==> config.mk <==
export PLATFORM = asap7
export DESIGN_NAME = encrypt_pipe_gather_xor_flat
export DESIGN_NICKNAME = d
export VERILOG_FILES = /design/src/rtl/encrypt_pipe_gather_xor_if.sv /design/src/rtl/encrypt_pipe_gather_xor.sv /design/src/flat_wrapper.sv
export SDC_FILE = /design/constraint.sdc
export NUM_CORES = 1
export LEC_CHECK = 0
export ABC_AREA = 0
export BUFFER_PORTS_ARGS = -buffer_cell BUFx4_ASAP7_75t_R
export CAP_MARGIN = 5
export CORE_ASPECT_RATIO = 0.6
export CORE_MARGIN = 0.75
export CORE_UTILIZATION = 59
export CORNER = WC
export DETAILED_ROUTE_END_ITERATION = 7
export PLACE_DENSITY_LB_ADDON = 0.08
export SYNTH_ARGS = -nofsm -noshare
export SYNTH_HDL_FRONTEND = slang
export SYNTH_SLANG_ARGS = --single-unit
==> constraint.sdc <==
# times in ps, capacitances in fF
create_clock -name clk -period 1030 [get_ports clk]
set_input_delay 0 -clock clk [delete_from_list [all_inputs] [get_ports clk]]
set_output_delay 0 -clock clk [all_outputs]
set_load 2 [all_outputs]
==> src/rtl/encrypt_pipe_gather_xor_if.sv <==
// Byte stream bus of the encrypt gather/XOR stage: plaintext input side and
// encrypted output side, each a valid/ready pair.
interface encrypt_pipe_gather_xor_if;
  logic       in_valid;
  logic       in_ready;
  logic [7:0] din;
  logic       out_valid;
  logic       out_ready;
  logic [7:0] dout;
  logic [1:0] out_key_idx;

  modport slave (
    input  in_valid,
    input  din,
    input  out_ready,
    output in_ready,
    output out_valid,
    output dout,
    output out_key_idx
  );

  modport master (
    output in_valid,
    output din,
    output out_ready,
    input  in_ready,
    input  out_valid,
    input  dout,
    input  out_key_idx
  );
endinterface

==> src/rtl/encrypt_pipe_gather_xor.sv <==
// Encrypt-side XOR stage: stage 1 gathers the plaintext bits through PERM,
// stage 2 XORs with a key rotating k1 -> k2 -> k3 every rot_freq+1 bytes.
module encrypt_pipe_gather_xor #(
  parameter logic [23:0] PERM  = 24'o76543210,
  parameter int          CNT_W = 16
) (
  input  logic                   clk,
  input  logic                   rst,
  input  logic                   mode_i,
  input  logic [7:0]             k1_i,
  input  logic [7:0]             k2_i,
  input  logic [7:0]             k3_i,
  input  logic [2:0]             rot_freq_i,
  encrypt_pipe_gather_xor_if.slave bus,
  output logic [CNT_W-1:0]       byte_cnt_o
);

  localparam logic [2:0] KEY_SEL_K1 = 3'b001;
  localparam logic [2:0] KEY_SEL_K2 = 3'b010;
  localparam logic [2:0] KEY_SEL_K3 = 3'b100;

  // Output bit i takes input bit PERM[3i+2:3i].
  function automatic logic [7:0] gather(input logic [7:0] x);
    logic [7:0] r;
    r = 8'h00;
    for (int i = 0; i < 8; i++) begin
      r[i] = x[PERM[3*i +: 3]];
    end
    return r;
  endfunction

  function automatic logic [2:0] rotate(input logic [2:0] sel);
    logic [2:0] r;
    case (sel)
      KEY_SEL_K1: r = KEY_SEL_K2;
      KEY_SEL_K2: r = KEY_SEL_K3;
      KEY_SEL_K3: r = KEY_SEL_K1;
      default:    r = KEY_SEL_K1;
    endcase
    return r;
  endfunction

  function automatic logic [1:0] sel_to_idx(input logic [2:0] sel);
    logic [1:0] r;
    case (sel)
      KEY_SEL_K1: r = 2'd1;
      KEY_SEL_K2: r = 2'd2;
      KEY_SEL_K3: r = 2'd3;
      default:    r = 2'd0;
    endcase
    return r;
  endfunction

  logic             s1_v_q,     s1_v_d;
  logic [7:0]       s1_byte_q,  s1_byte_d;
  logic             s2_v_q,     s2_v_d;
  logic [7:0]       dout_q,     dout_d;
  logic [1:0]       key_idx_q,  key_idx_d;
  logic [2:0]       key_sel_q,  key_sel_d;
  logic [2:0]       rot_cnt_q,  rot_cnt_d;
  logic [CNT_W-1:0] byte_cnt_q, byte_cnt_d;

  logic       adv2_s;
  logic       in_ready_s;
  logic       accept_s;
  logic [7:0] key_s;

  // Handshake, key mux and next-state for both stages and the rotation.
  always_comb begin
    adv2_s     = s1_v_q & (~s2_v_q | bus.out_ready);
    // Gated by rst so nothing is offered upstream while held in reset.
    in_ready_s = rst & mode_i & (~s1_v_q | adv2_s);
    accept_s   = bus.in_valid & in_ready_s;

    case (key_sel_q)
      KEY_SEL_K1: key_s = k1_i;
      KEY_SEL_K2: key_s = k2_i;
      KEY_SEL_K3: key_s = k3_i;
      default:    key_s = 8'h00;
    endcase

    s1_v_d     = s1_v_q;
    s1_byte_d  = s1_byte_q;
    s2_v_d     = s2_v_q;
    dout_d     = dout_q;
    key_idx_d  = key_idx_q;
    key_sel_d  = key_sel_q;
    rot_cnt_d  = rot_cnt_q;
    byte_cnt_d = byte_cnt_q;

    if (accept_s) begin
      s1_byte_d = gather(bus.din);
      s1_v_d    = 1'b1;
    end else if (adv2_s) begin
      s1_v_d = 1'b0;
    end else begin
      s1_v_d = s1_v_q;
    end

    if (adv2_s) begin
      dout_d     = s1_byte_q ^ key_s;
      key_idx_d  = sel_to_idx(key_sel_q);
      s2_v_d     = 1'b1;
      byte_cnt_d = byte_cnt_q + {{(CNT_W-1){1'b0}}, 1'b1};
      // The drained byte keeps the current key; idle mode then restarts at k1.
      if (!mode_i) begin
        key_sel_d = KEY_SEL_K1;
        rot_cnt_d = 3'd0;
      end else if (rot_cnt_q == rot_freq_i) begin
        key_sel_d = rotate(key_sel_q);
        rot_cnt_d = 3'd0;
      end else begin
        rot_cnt_d = rot_cnt_q + 3'd1;
      end
    end else begin
      if (bus.out_ready) begin
        s2_v_d = 1'b0;
      end else begin
        s2_v_d = s2_v_q;
      end
      if (!mode_i) begin
        key_sel_d = KEY_SEL_K1;
        rot_cnt_d = 3'd0;
      end else begin
        key_sel_d = key_sel_q;
        rot_cnt_d = rot_cnt_q;
      end
    end
  end

  // Pipeline, output and rotation state registers.
  always_ff @(posedge clk or negedge rst) begin
    if (!rst) begin
      s1_v_q     <= 1'b0;
      s1_byte_q  <= 8'h00;
      s2_v_q     <= 1'b0;
      dout_q     <= 8'h00;
      key_idx_q  <= 2'd1;
      key_sel_q  <= KEY_SEL_K1;
      rot_cnt_q  <= 3'd0;
      byte_cnt_q <= {CNT_W{1'b0}};
    end else begin
      s1_v_q     <= s1_v_d;
      s1_byte_q  <= s1_byte_d;
      s2_v_q     <= s2_v_d;
      dout_q     <= dout_d;
      key_idx_q  <= key_idx_d;
      key_sel_q  <= key_sel_d;
      rot_cnt_q  <= rot_cnt_d;
      byte_cnt_q <= byte_cnt_d;
    end
  end

  assign bus.in_ready    = in_ready_s;
  assign bus.out_valid   = s2_v_q;
  assign bus.dout        = dout_q;
  assign bus.out_key_idx = key_idx_q;
  assign byte_cnt_o      = byte_cnt_q;

endmodule

==> src/flat_wrapper.sv <==
// flat-port wrapper written by rule: the top's interface ports become plain ports
module encrypt_pipe_gather_xor_flat 
#(
  parameter logic [23:0] PERM  = 24'o76543210,
  parameter int          CNT_W = 16
)
  (clk, rst, mode_i, k1_i, k2_i, k3_i, rot_freq_i, byte_cnt_o, bus_in_valid, bus_din, bus_out_ready, bus_in_ready, bus_out_valid, bus_dout, bus_out_key_idx);
  encrypt_pipe_gather_xor_if bus_i ();
  input  logic clk;
  input  logic rst;
  input  logic mode_i;
  input  logic [7:0] k1_i;
  input  logic [7:0] k2_i;
  input  logic [7:0] k3_i;
  input  logic [2:0] rot_freq_i;
  output logic [CNT_W-1:0] byte_cnt_o;
  input wire logic [$bits(bus_i.in_valid)-1:0] bus_in_valid;
  input wire logic [$bits(bus_i.din)-1:0] bus_din;
  input wire logic [$bits(bus_i.out_ready)-1:0] bus_out_ready;
  output wire logic [$bits(bus_i.in_ready)-1:0] bus_in_ready;
  output wire logic [$bits(bus_i.out_valid)-1:0] bus_out_valid;
  output wire logic [$bits(bus_i.dout)-1:0] bus_dout;
  output wire logic [$bits(bus_i.out_key_idx)-1:0] bus_out_key_idx;
  assign bus_i.in_valid = bus_in_valid;
  assign bus_i.din = bus_din;
  assign bus_i.out_ready = bus_out_ready;
  assign bus_in_ready = bus_i.in_ready;
  assign bus_out_valid = bus_i.out_valid;
  assign bus_dout = bus_i.dout;
  assign bus_out_key_idx = bus_i.out_key_idx;
  encrypt_pipe_gather_xor #(.PERM(PERM), .CNT_W(CNT_W)) u_core (.clk(clk), .rst(rst), .mode_i(mode_i), .k1_i(k1_i), .k2_i(k2_i), .k3_i(k3_i), .rot_freq_i(rot_freq_i), .bus(bus_i), .byte_cnt_o(byte_cnt_o));
endmodule
Yosys cells after proc, flatten, opt, wreduce, memory -nomap -nowiden
Index checks and enable logic that the tools add are counted.

storage, ports and cells
  RAM bits = 0
  output and inout port bits = 28
  ROM bits = 0
  memories kept = 0
  flip-flop bits (word level) = 42
  bits in latches = 0
  bits of input ports = 40

cells by class
  shifts and indexed selects = 0
  multiplexer cells = 15
  divide/modulo/power cells = 0
  $mul = 0
  bitwise gates (word level) = 9
  eq/ne operators = 6
  reduce and logical (&&, ||, !) cells = 3
  order comparisons = 0
  add/sub/neg operators = 2

operator list
  cell                                                                   number
  3-bit two-way mux                                                      8
  8-bit case mux with 3 select lines                                     1
  16-bit by 1-bit adder with 16-bit output, second input constant        1
  8-bit bitwise XOR                                                      1
  2-bit case mux with 3 select lines                                     1
  3-bit case mux with 2 select lines                                     1
  1-bit bitwise AND                                                      4
  1-bit two-way mux                                                      4
  2-bit by 1-bit != test with 1-bit output, second input constant        2
  2-bit nonzero test                                                     2
  3-bit by 1-bit adder with 3-bit output, second input constant          1
  3-bit by 1-bit equality test with 1-bit output, second input constant  1
  3-bit by 2-bit equality test with 1-bit output, second input constant  1
  3-bit equality test                                                    1
  3-bit equality test, second input constant                             1
  1-bit NOT                                                              2
  1-bit bitwise OR                                                       2
  2-bit AND reduction                                                    1

Depth between registers and ports, before layout
Gate-level depths: netlist of the first run.

  depth in word-level cells = 7
  mapped depth = 6
  mapped depth without buffers = 4

Worst setup path after synthesis of the first run
Ideal clock, no wire load.

  path type = reg-to-reg
  from = register u_core.byte_cnt_q[0], in the netlist u_core.byte_cnt_o[0]
  to = register u_core.byte_cnt_q[11], in the netlist u_core.byte_cnt_o[11]
  library setup time = 38.2 ps
  data arrival time = 342.4 ps
  buffers on the path = 1
  path slack = 649.4 ps
  data required time = 991.8 ps
  clock period less this slack = 380.6 ps
  stages on the path, launching flop included = 6
  cell sequence = DFFASRHQNx1 -> OR4x1 -> OR3x1 -> BUFx6f -> OR5x1 -> XNOR2x1

between the ends
  word-level cells in the longest chain between the ends = 1

RTL lines
  element                                   line                            source
  from (decl)                               encrypt_pipe_gather_xor.sv:61   logic [CNT_W-1:0] byte_cnt_q, byte_cnt_d;
  from (signal assigned)                    encrypt_pipe_gather_xor.sv:141  byte_cnt_q <= {CNT_W{1'b0}};
  from (signal assigned)                    encrypt_pipe_gather_xor.sv:150  byte_cnt_q <= byte_cnt_d;
  16-bit by 1-bit adder with 16-bit output  encrypt_pipe_gather_xor.sv:104  byte_cnt_d = byte_cnt_q + {{(CNT_W-1){1'b0}}, 1'b1};

No other way between the ends.
A chain may end at the register's enable or synchronous reset.

Worst setup path after layout of the first run
  from = register u_core.key_sel_q[0]
  to = register u_core.dout_q[2], in the netlist u_core.bus.dout[2]

between the ends
  word-level cells in the longest chain between the ends = 3
  elaborated cells between the ends (all ways) = 5

RTL lines
  element                                      line                            source
  from (decl)                                  encrypt_pipe_gather_xor.sv:59   logic [2:0] key_sel_q, key_sel_d;
  from (signal assigned)                       encrypt_pipe_gather_xor.sv:148  key_sel_q <= key_sel_d;
  3-bit equality test (tied with other cells)  encrypt_pipe_gather_xor.sv:75   case (key_sel_q)
  8-bit case mux with 3 select lines (*)       encrypt_pipe_gather_xor.sv:75
  8-bit bitwise XOR (*)                        encrypt_pipe_gather_xor.sv:101  dout_d = s1_byte_q ^ key_s;
  to (signal assigned)                         encrypt_pipe_gather_xor.sv:146  dout_q <= dout_d;
  to (decl)                                    encrypt_pipe_gather_xor.sv:57   logic [7:0] dout_q, dout_d;

Mark *: on every way between the ends. The rest lies on a longest branch, timed or not.

==> reports/metrics.cfg, run 1 <==
[placement]
port_buffers=67
place_hpwl_um=562
globalplace.congestion=0.570
numPlacedInstances=394

[critical_path]
cp_max_fo=21
r2r_slack_ps=547
worstPathArrival_ps=561
start_kind=flip-flop
r2r_end=u_core.bus.dout[2]
critical_path_class=reg2reg
r2r_cells=4
cp.required_ps=1107
cp-end-kind=flip-flop
rr_startpoint=u_core.key_sel_q[0]

[logic_synthesis]
synth_area_leaders=DFFASRHQNx1 (43%), AND4x1 (7.2%), XNOR2x2 (5.6%)
syn_area_um2=37.1
synth_cell_types=30
ys_ff_latch=42
yosysSeqAreaShare_pct=42.9
synth.avg_cell_area_um2=0.141
synth_comb_area_leader=simple AND/OR/NAND/NOR gates
yosys.area.top_type=DFFASRHQNx1
async_flop_share_pct=100
yosysWarnings=1
synth-simple-area-share_pct=30.9
synth_top_area_share_pct=42.9
synth_common_cells=DFFASRHQNx1 (42), INVx1 (40), AND4x1 (26)
synth_most_common_cell=DFFASRHQNx1
synth_compound_area_share_pct=7.86
synthAdderAreaFrac_pct=0
synth-xor-area-share_pct=8.41
synth_ff_type=DFFASRHQNx1
syn_inst=264

[global_routing]
grt_pass1_vias=2803
grt_max_degree=43
grt_remaining_overflow=0
track_usage_pct=11.3
grt_pass1_wl_um=1300

[routing]
avgViaCountPerCell=6.86
wl_m4_um=134
detail-route-antenna-nets=0
wirelength_um=795
vias=2950
remaining_drc_errors=0
wl_m2_um=270
drt_iter0_markers=69
first_pass_iters=4
wl_m3_um=361
wl_per_cell_um=1.85

[sta]
fin_tns_setup_ps=0
finalHoldViolCount=0
period_share_pct=46.9
finalSetupViolCount=0
slew_violations=0
layout_min_cycle_time_ps=483
relSlewSlack_pct=29.6
worst_slew_pin_slew_ps=225
rsz0062_at_grt=no
finClkSkew_ps=9.09
max_freq_mhz=2070

[clock_network]
cts_tree=done
insertion_delay_ps=83
htreeDepth=2
cts_root_buf=BUFx2
cts_buffers=5
clk_pin_slew_worst_paths_ps=59
cts.sinks=42
cts_buffer_depth=2

[final_layout]
multiInputGateArea_um2=17.5
nFillCells=298
area_growth_pct=29.7
diodes=0
seqCellArea_um2=15.9
drive_gt1_share_pct=39.6
fin_cells=430
layout.nets=425

[floorplan]
die-area_um2=89.7
die_x_um=11.7
num_io_pins=68
start_util_pct=61.2
die_y_um=7.64
core_um2=60.6
row_count=22

[hold_path]
hp-start=bus_in_valid
min_path_type=in2reg
hold_end=u_core.s1_byte_q[6]
min_path_cells=4

[status]
outcome=finished, final reports clean

[run]
maxCapViolCount=0

[pwr]
p_per_area_nw_per_um2=2540
peakVddDrop_mv=1.46
p_leak_nw=476

## layout make-up
class,count,share of cell area [%]
inverter,41,3.76
multi-input combinational,158,36.4
tie,42,3.82
tap,44,2.67
sequential,42,33.1
clock buffer,8,1.70
timing repair buffer,95,18.6
## sequential cells by signal (all words and copies together), names as in the netlist
register / count
u_core.s1_byte_q: 8
u_core.rot_cnt_q: 3
u_core.byte_cnt_o: 16
u_core.s1_v_q: 1
u_core.key_sel_q: 3
u_core.bus.out_key_idx: 2
u_core.bus.dout: 8
u_core.bus.out_valid: 1
## worst max-delay path: stages (launching register included)
cell and delay, ps:
DFFASRHQNx1 191, INVx1 106, AND4x1 52, OR5x1 72, OA211x2 55
## cells by family (layout without fill, tap and decap cells)
| kind of cell | after synthesis | in the layout |
|---|---|---|
| other | 1 | 42 |
| AND/OR/NAND/NOR | 111 | 111 |
| flip-flops | 42 | 42 |
| buffers and inverters | 63 | 144 |
| AO/OA/AOI/OAI | 28 | 28 |
| XOR/XNOR | 19 | 19 |
## where the power goes
part | leakage (nW) | internal [mW] | switching [mW]
sequential | 101 | 0.0436 | 0.00732
combinational | 362 | 0.0280 | 0.0207
clock | 13.2 | 0.0104 | 0.0119
## timing repair
action                                 in CTS  in global routing
setup buffers                               0                  0
hold buffers                               28                  0
endpoints found under the hold margin      57                  0
## layout by cell type (no fill, tap or decap), types with 2 or more instances in the layout
master       instances
TIEHIx1             42
OR5x2                2
OR2x2                6
OA211x2             10
NOR3x1               9
BUFx4               67
AND5x1               3
AND3x1              10
XNOR2x1              5
NAND2x1             10
OAI21x1              3
AO21x1               9
OR5x1               11
INVx1               40
DFFASRHQNx1         42
AND4x1              26
AND2x2               8
OR4x1                3
OA21x2               6
BUFx2               33
OR3x1               18
XNOR2x2             13
## per-layer routing
metal  up-vias  track usage (%)  share of wire (%)
M7           -                0                  0
M6           0                0                  0
M5           0             3.07                3.6
M4          47             4.00                 17
M3         286             20.7                 45
M2        1514             27.8                 34
M1        1103                -                  -
## how the worst max path moves through the flow
| stage | start | endpoint | slack [ps] |
|---|---|---|---|
| 6_report | u_core.key_sel_q[0] | u_core.bus.dout[2] | 547 |
| 5_1_grt | u_core.key_sel_q[0] | u_core.bus.dout[2] | 535 |
| 4_1_cts | u_core.key_sel_q[0] | u_core.bus.dout[2] | 555 |
| 3_5_place_dp | u_core.key_sel_q[0] | u_core.bus.dout[0] | 563 |
| 3_3_place_gp | u_core.key_sel_q[0] | u_core.bus.dout[5] | 575 |
| 2_1_floorplan | u_core.byte_cnt_o[0] | u_core.byte_cnt_o[11] | 649 |
## per-stage QoR
stage	worst slack [ps]	hold WS, ps	power [mW]	util (%)	cell area, um2
floorplan	649	-42.8	0.0835	-	38.9
global placement	575	29.2	0.0982	74.6	45.2
detailed placement	563	31.3	0.0989	74.6	45.2
CTS	555	2.38	0.122	79.4	48.1
global route	535	2.56	0.127	79.4	48.1
finish	547	5.63	0.122	79.4	48.1
No activity file was read; power rests on OpenSTA's default activity.
==> run 2: changes to the inputs <==
--- a/config.mk
+++ b/config.mk
@@ -10,7 +10,7 @@
 export CAP_MARGIN = 5
 export CORE_ASPECT_RATIO = 0.6
 export CORE_MARGIN = 0.75
-export CORE_UTILIZATION = 59
+export CORE_UTILIZATION = 55
 export CORNER = WC
 export DETAILED_ROUTE_END_ITERATION = 7
 export PLACE_DENSITY_LB_ADDON = 0.08
==> constraint.sdc (replaced) <==
# times in ps, capacitances in fF
create_clock -name clk -period 480 [get_ports clk]
set_input_delay 0 -clock clk [delete_from_list [all_inputs] [get_ports clk]]
set_output_delay 0 -clock clk [all_outputs]
set_load 2 [all_outputs]
==> run 2 against run 1 <==
Clock skew increased by 0.62 ps. Sequential power increased by 110%. Critical path depth unchanged. Cell area increased by 1.7%. Largest power group unchanged. Non-clock buffer count increased by 13. Total power increased by 110%. Via count increased by 0.98%. Clock power increased by 90%. Cell count increased by 3.5%.
==> reports/metrics.cfg, run 2 (synthesis results as in run 1) <==
[routing]
vias=2979
first_pass_iters=3
drt_iter0_markers=23
wl_m2_um=290
wl_per_cell_um=1.76
wirelength_um=781
wl_m3_um=351
detail-route-antenna-nets=0
remaining_drc_errors=0
avgViaCountPerCell=6.69
wl_m4_um=107

[final_layout]
seqCellArea_um2=15.9
largest_reg_flops=16
diodes=0
area_growth_pct=31.9
final_common_cell=BUFx4
nFillCells=345
multiInputGateArea_um2=17.5
final_core_util_pct=74.4
layout.nets=438
fin_cells=445
final_cell_mix=BUFx4 (67), BUFx2 (46), DFFASRHQNx1 (42), TIEHIx1 (42), INVx1 (40)
drive_gt1_share_pct=41.6

[clock_network]
cts_tree=done
cts_root_buf=BUFx2
htreeDepth=2
cts_buffer_depth=2
cts_buffers=5
clk_pin_slew_worst_paths_ps=63
cts.sinks=42
postCtsSetupBuffers=0
insertion_delay_ps=82

[pwr]
peakVddDrop_mv=3.44
swShare_pct=33.6
seq_power_share_pct=42.3
p_sw_uw=86.3
power.internal_uw=170
p_leak_nw=491
p_per_area_nw_per_um2=5240
clkPwrFrac_pct=16.4
power_frac_comb_pct=41.3

[floorplan]
die-area_um2=95.2
die_y_um=7.86
num_io_pins=68
core_um2=65.7
start_util_pct=56.5
die_x_um=12.1
row_count=23

[sta]
max_freq_mhz=2290
finalSetupViolCount=0
rsz0062_at_grt=no
fin_tns_setup_ps=0
finalHoldViolCount=0
period_share_pct=90.8
worst_slew_pin_slew_ps=183
layout_min_cycle_time_ps=436
finClkSkew_ps=9.71
relSlewSlack_pct=43.0
slew_violations=0

[critical_path]
critPathBufInv=0
r2r_end=u_core.byte_cnt_o[10]
rr_startpoint=u_core.bus.out_valid
critical_path_class=reg2reg
critPathLaunch=u_core.bus.out_valid
cp_cell_sequence=NOR2x2, OR3x1, OR5x2, XNOR2x2
cp_max_fo=12
cpMaxStageDelayCell=DFFASRHQNx1
cp.required_ps=534
max_stage_delay_ps=127
worstPathArrival_ps=490
path_delay_family=simple AND/OR/NAND/NOR gates
endpoint=u_core.byte_cnt_o[10]
start_kind=flip-flop
critical_path_depth=4
r2r_cells=4
r2r_slack_ps=44
cp-end-kind=flip-flop

[global_routing]
grt_pass1_wl_um=1270
grt_remaining_overflow=0
grt_max_degree=27
grt_pass1_vias=2855
track_usage_pct=10.5

[placement]
place_hpwl_um=571
port_buffers=67
globalplace.congestion=0.556
numPlacedInstances=404

[status]
outcome=finished, final reports clean

[hold_path]
min_path_type=in2reg

[run]
maxCapViolCount=0

[run 2: power by group through the flow]
stage	logic (mW)	registers (mW)	clock network (mW)
CTS	0.106	0.108	0.0422
floorplan	0.0708	0.108	0
global route	0.112	0.110	0.0448
global placement	0.101	0.109	0
finish	0.106	0.108	0.0422
detailed placement	0.102	0.110	0
[run 2: routing by layer]
metal	track usage, %	vias to the layer above	part of all wire (%)
M6	0	0	0
M3	19.7	226	45
M5	2.42	0	4.1
M1	-	1128	-
M7	0	-	0
M2	25.8	1576	37
M4	3.24	49	14
[run 2: area by class of cell]
type / count / area share (%)
well taps: 46 / 2.74
repair buffers: 108 / 20.1
clock inverters: 2 / 0.298
inverters: 41 / 3.69
clock buffers: 6 / 1.10
multi-input cells: 158 / 35.8
flip-flops and latches: 42 / 32.5
tie cells: 42 / 3.75
[run 2: worst min-delay path by stage]
stage / depth (start not counted) / startpoint / slack [ps] / end
6_report: 4 / bus_in_valid / 5 / u_core.s1_byte_q[5]
5_1_grt: 4 / bus_in_valid / 1 / u_core.s1_byte_q[1]
4_1_cts: 4 / bus_in_valid / 3 / u_core.s1_byte_q[6]
3_5_place_dp: 1 / rst / 15 / u_core.byte_cnt_o[3]
3_3_place_gp: 1 / rst / 15 / u_core.byte_cnt_o[3]
2_1_floorplan: 0 / rst / -43 / u_core.bus.out_key_idx[0]
[run 2: metrics by stage]
stage	hold WS [ps]	area, um2	power (mW)	setup WS, ps
finish	5.11	48.9	0.256	44.2
global route	1.31	48.9	0.266	35.5
CTS	3.42	48.8	0.256	48.4
detailed placement	14.8	45.8	0.212	51.5
global placement	14.7	45.8	0.211	55.2
floorplan	-42.8	38.9	0.179	99.4
[run 2: repair_timing]
item,4_1_cts,5_1_grt
endpoints found under the setup margin,0,0
endpoints found under the hold margin,32,2
gates resized for setup,0,0
hold buffers,31,2
[run 2: tightest hold or removal path, delay by kind of cell]
kind,cells,cell delay [ps]
buffers and inverters,2,68
and+or+nand+nor,1,26
AOI/OAI and AO/OA,1,27
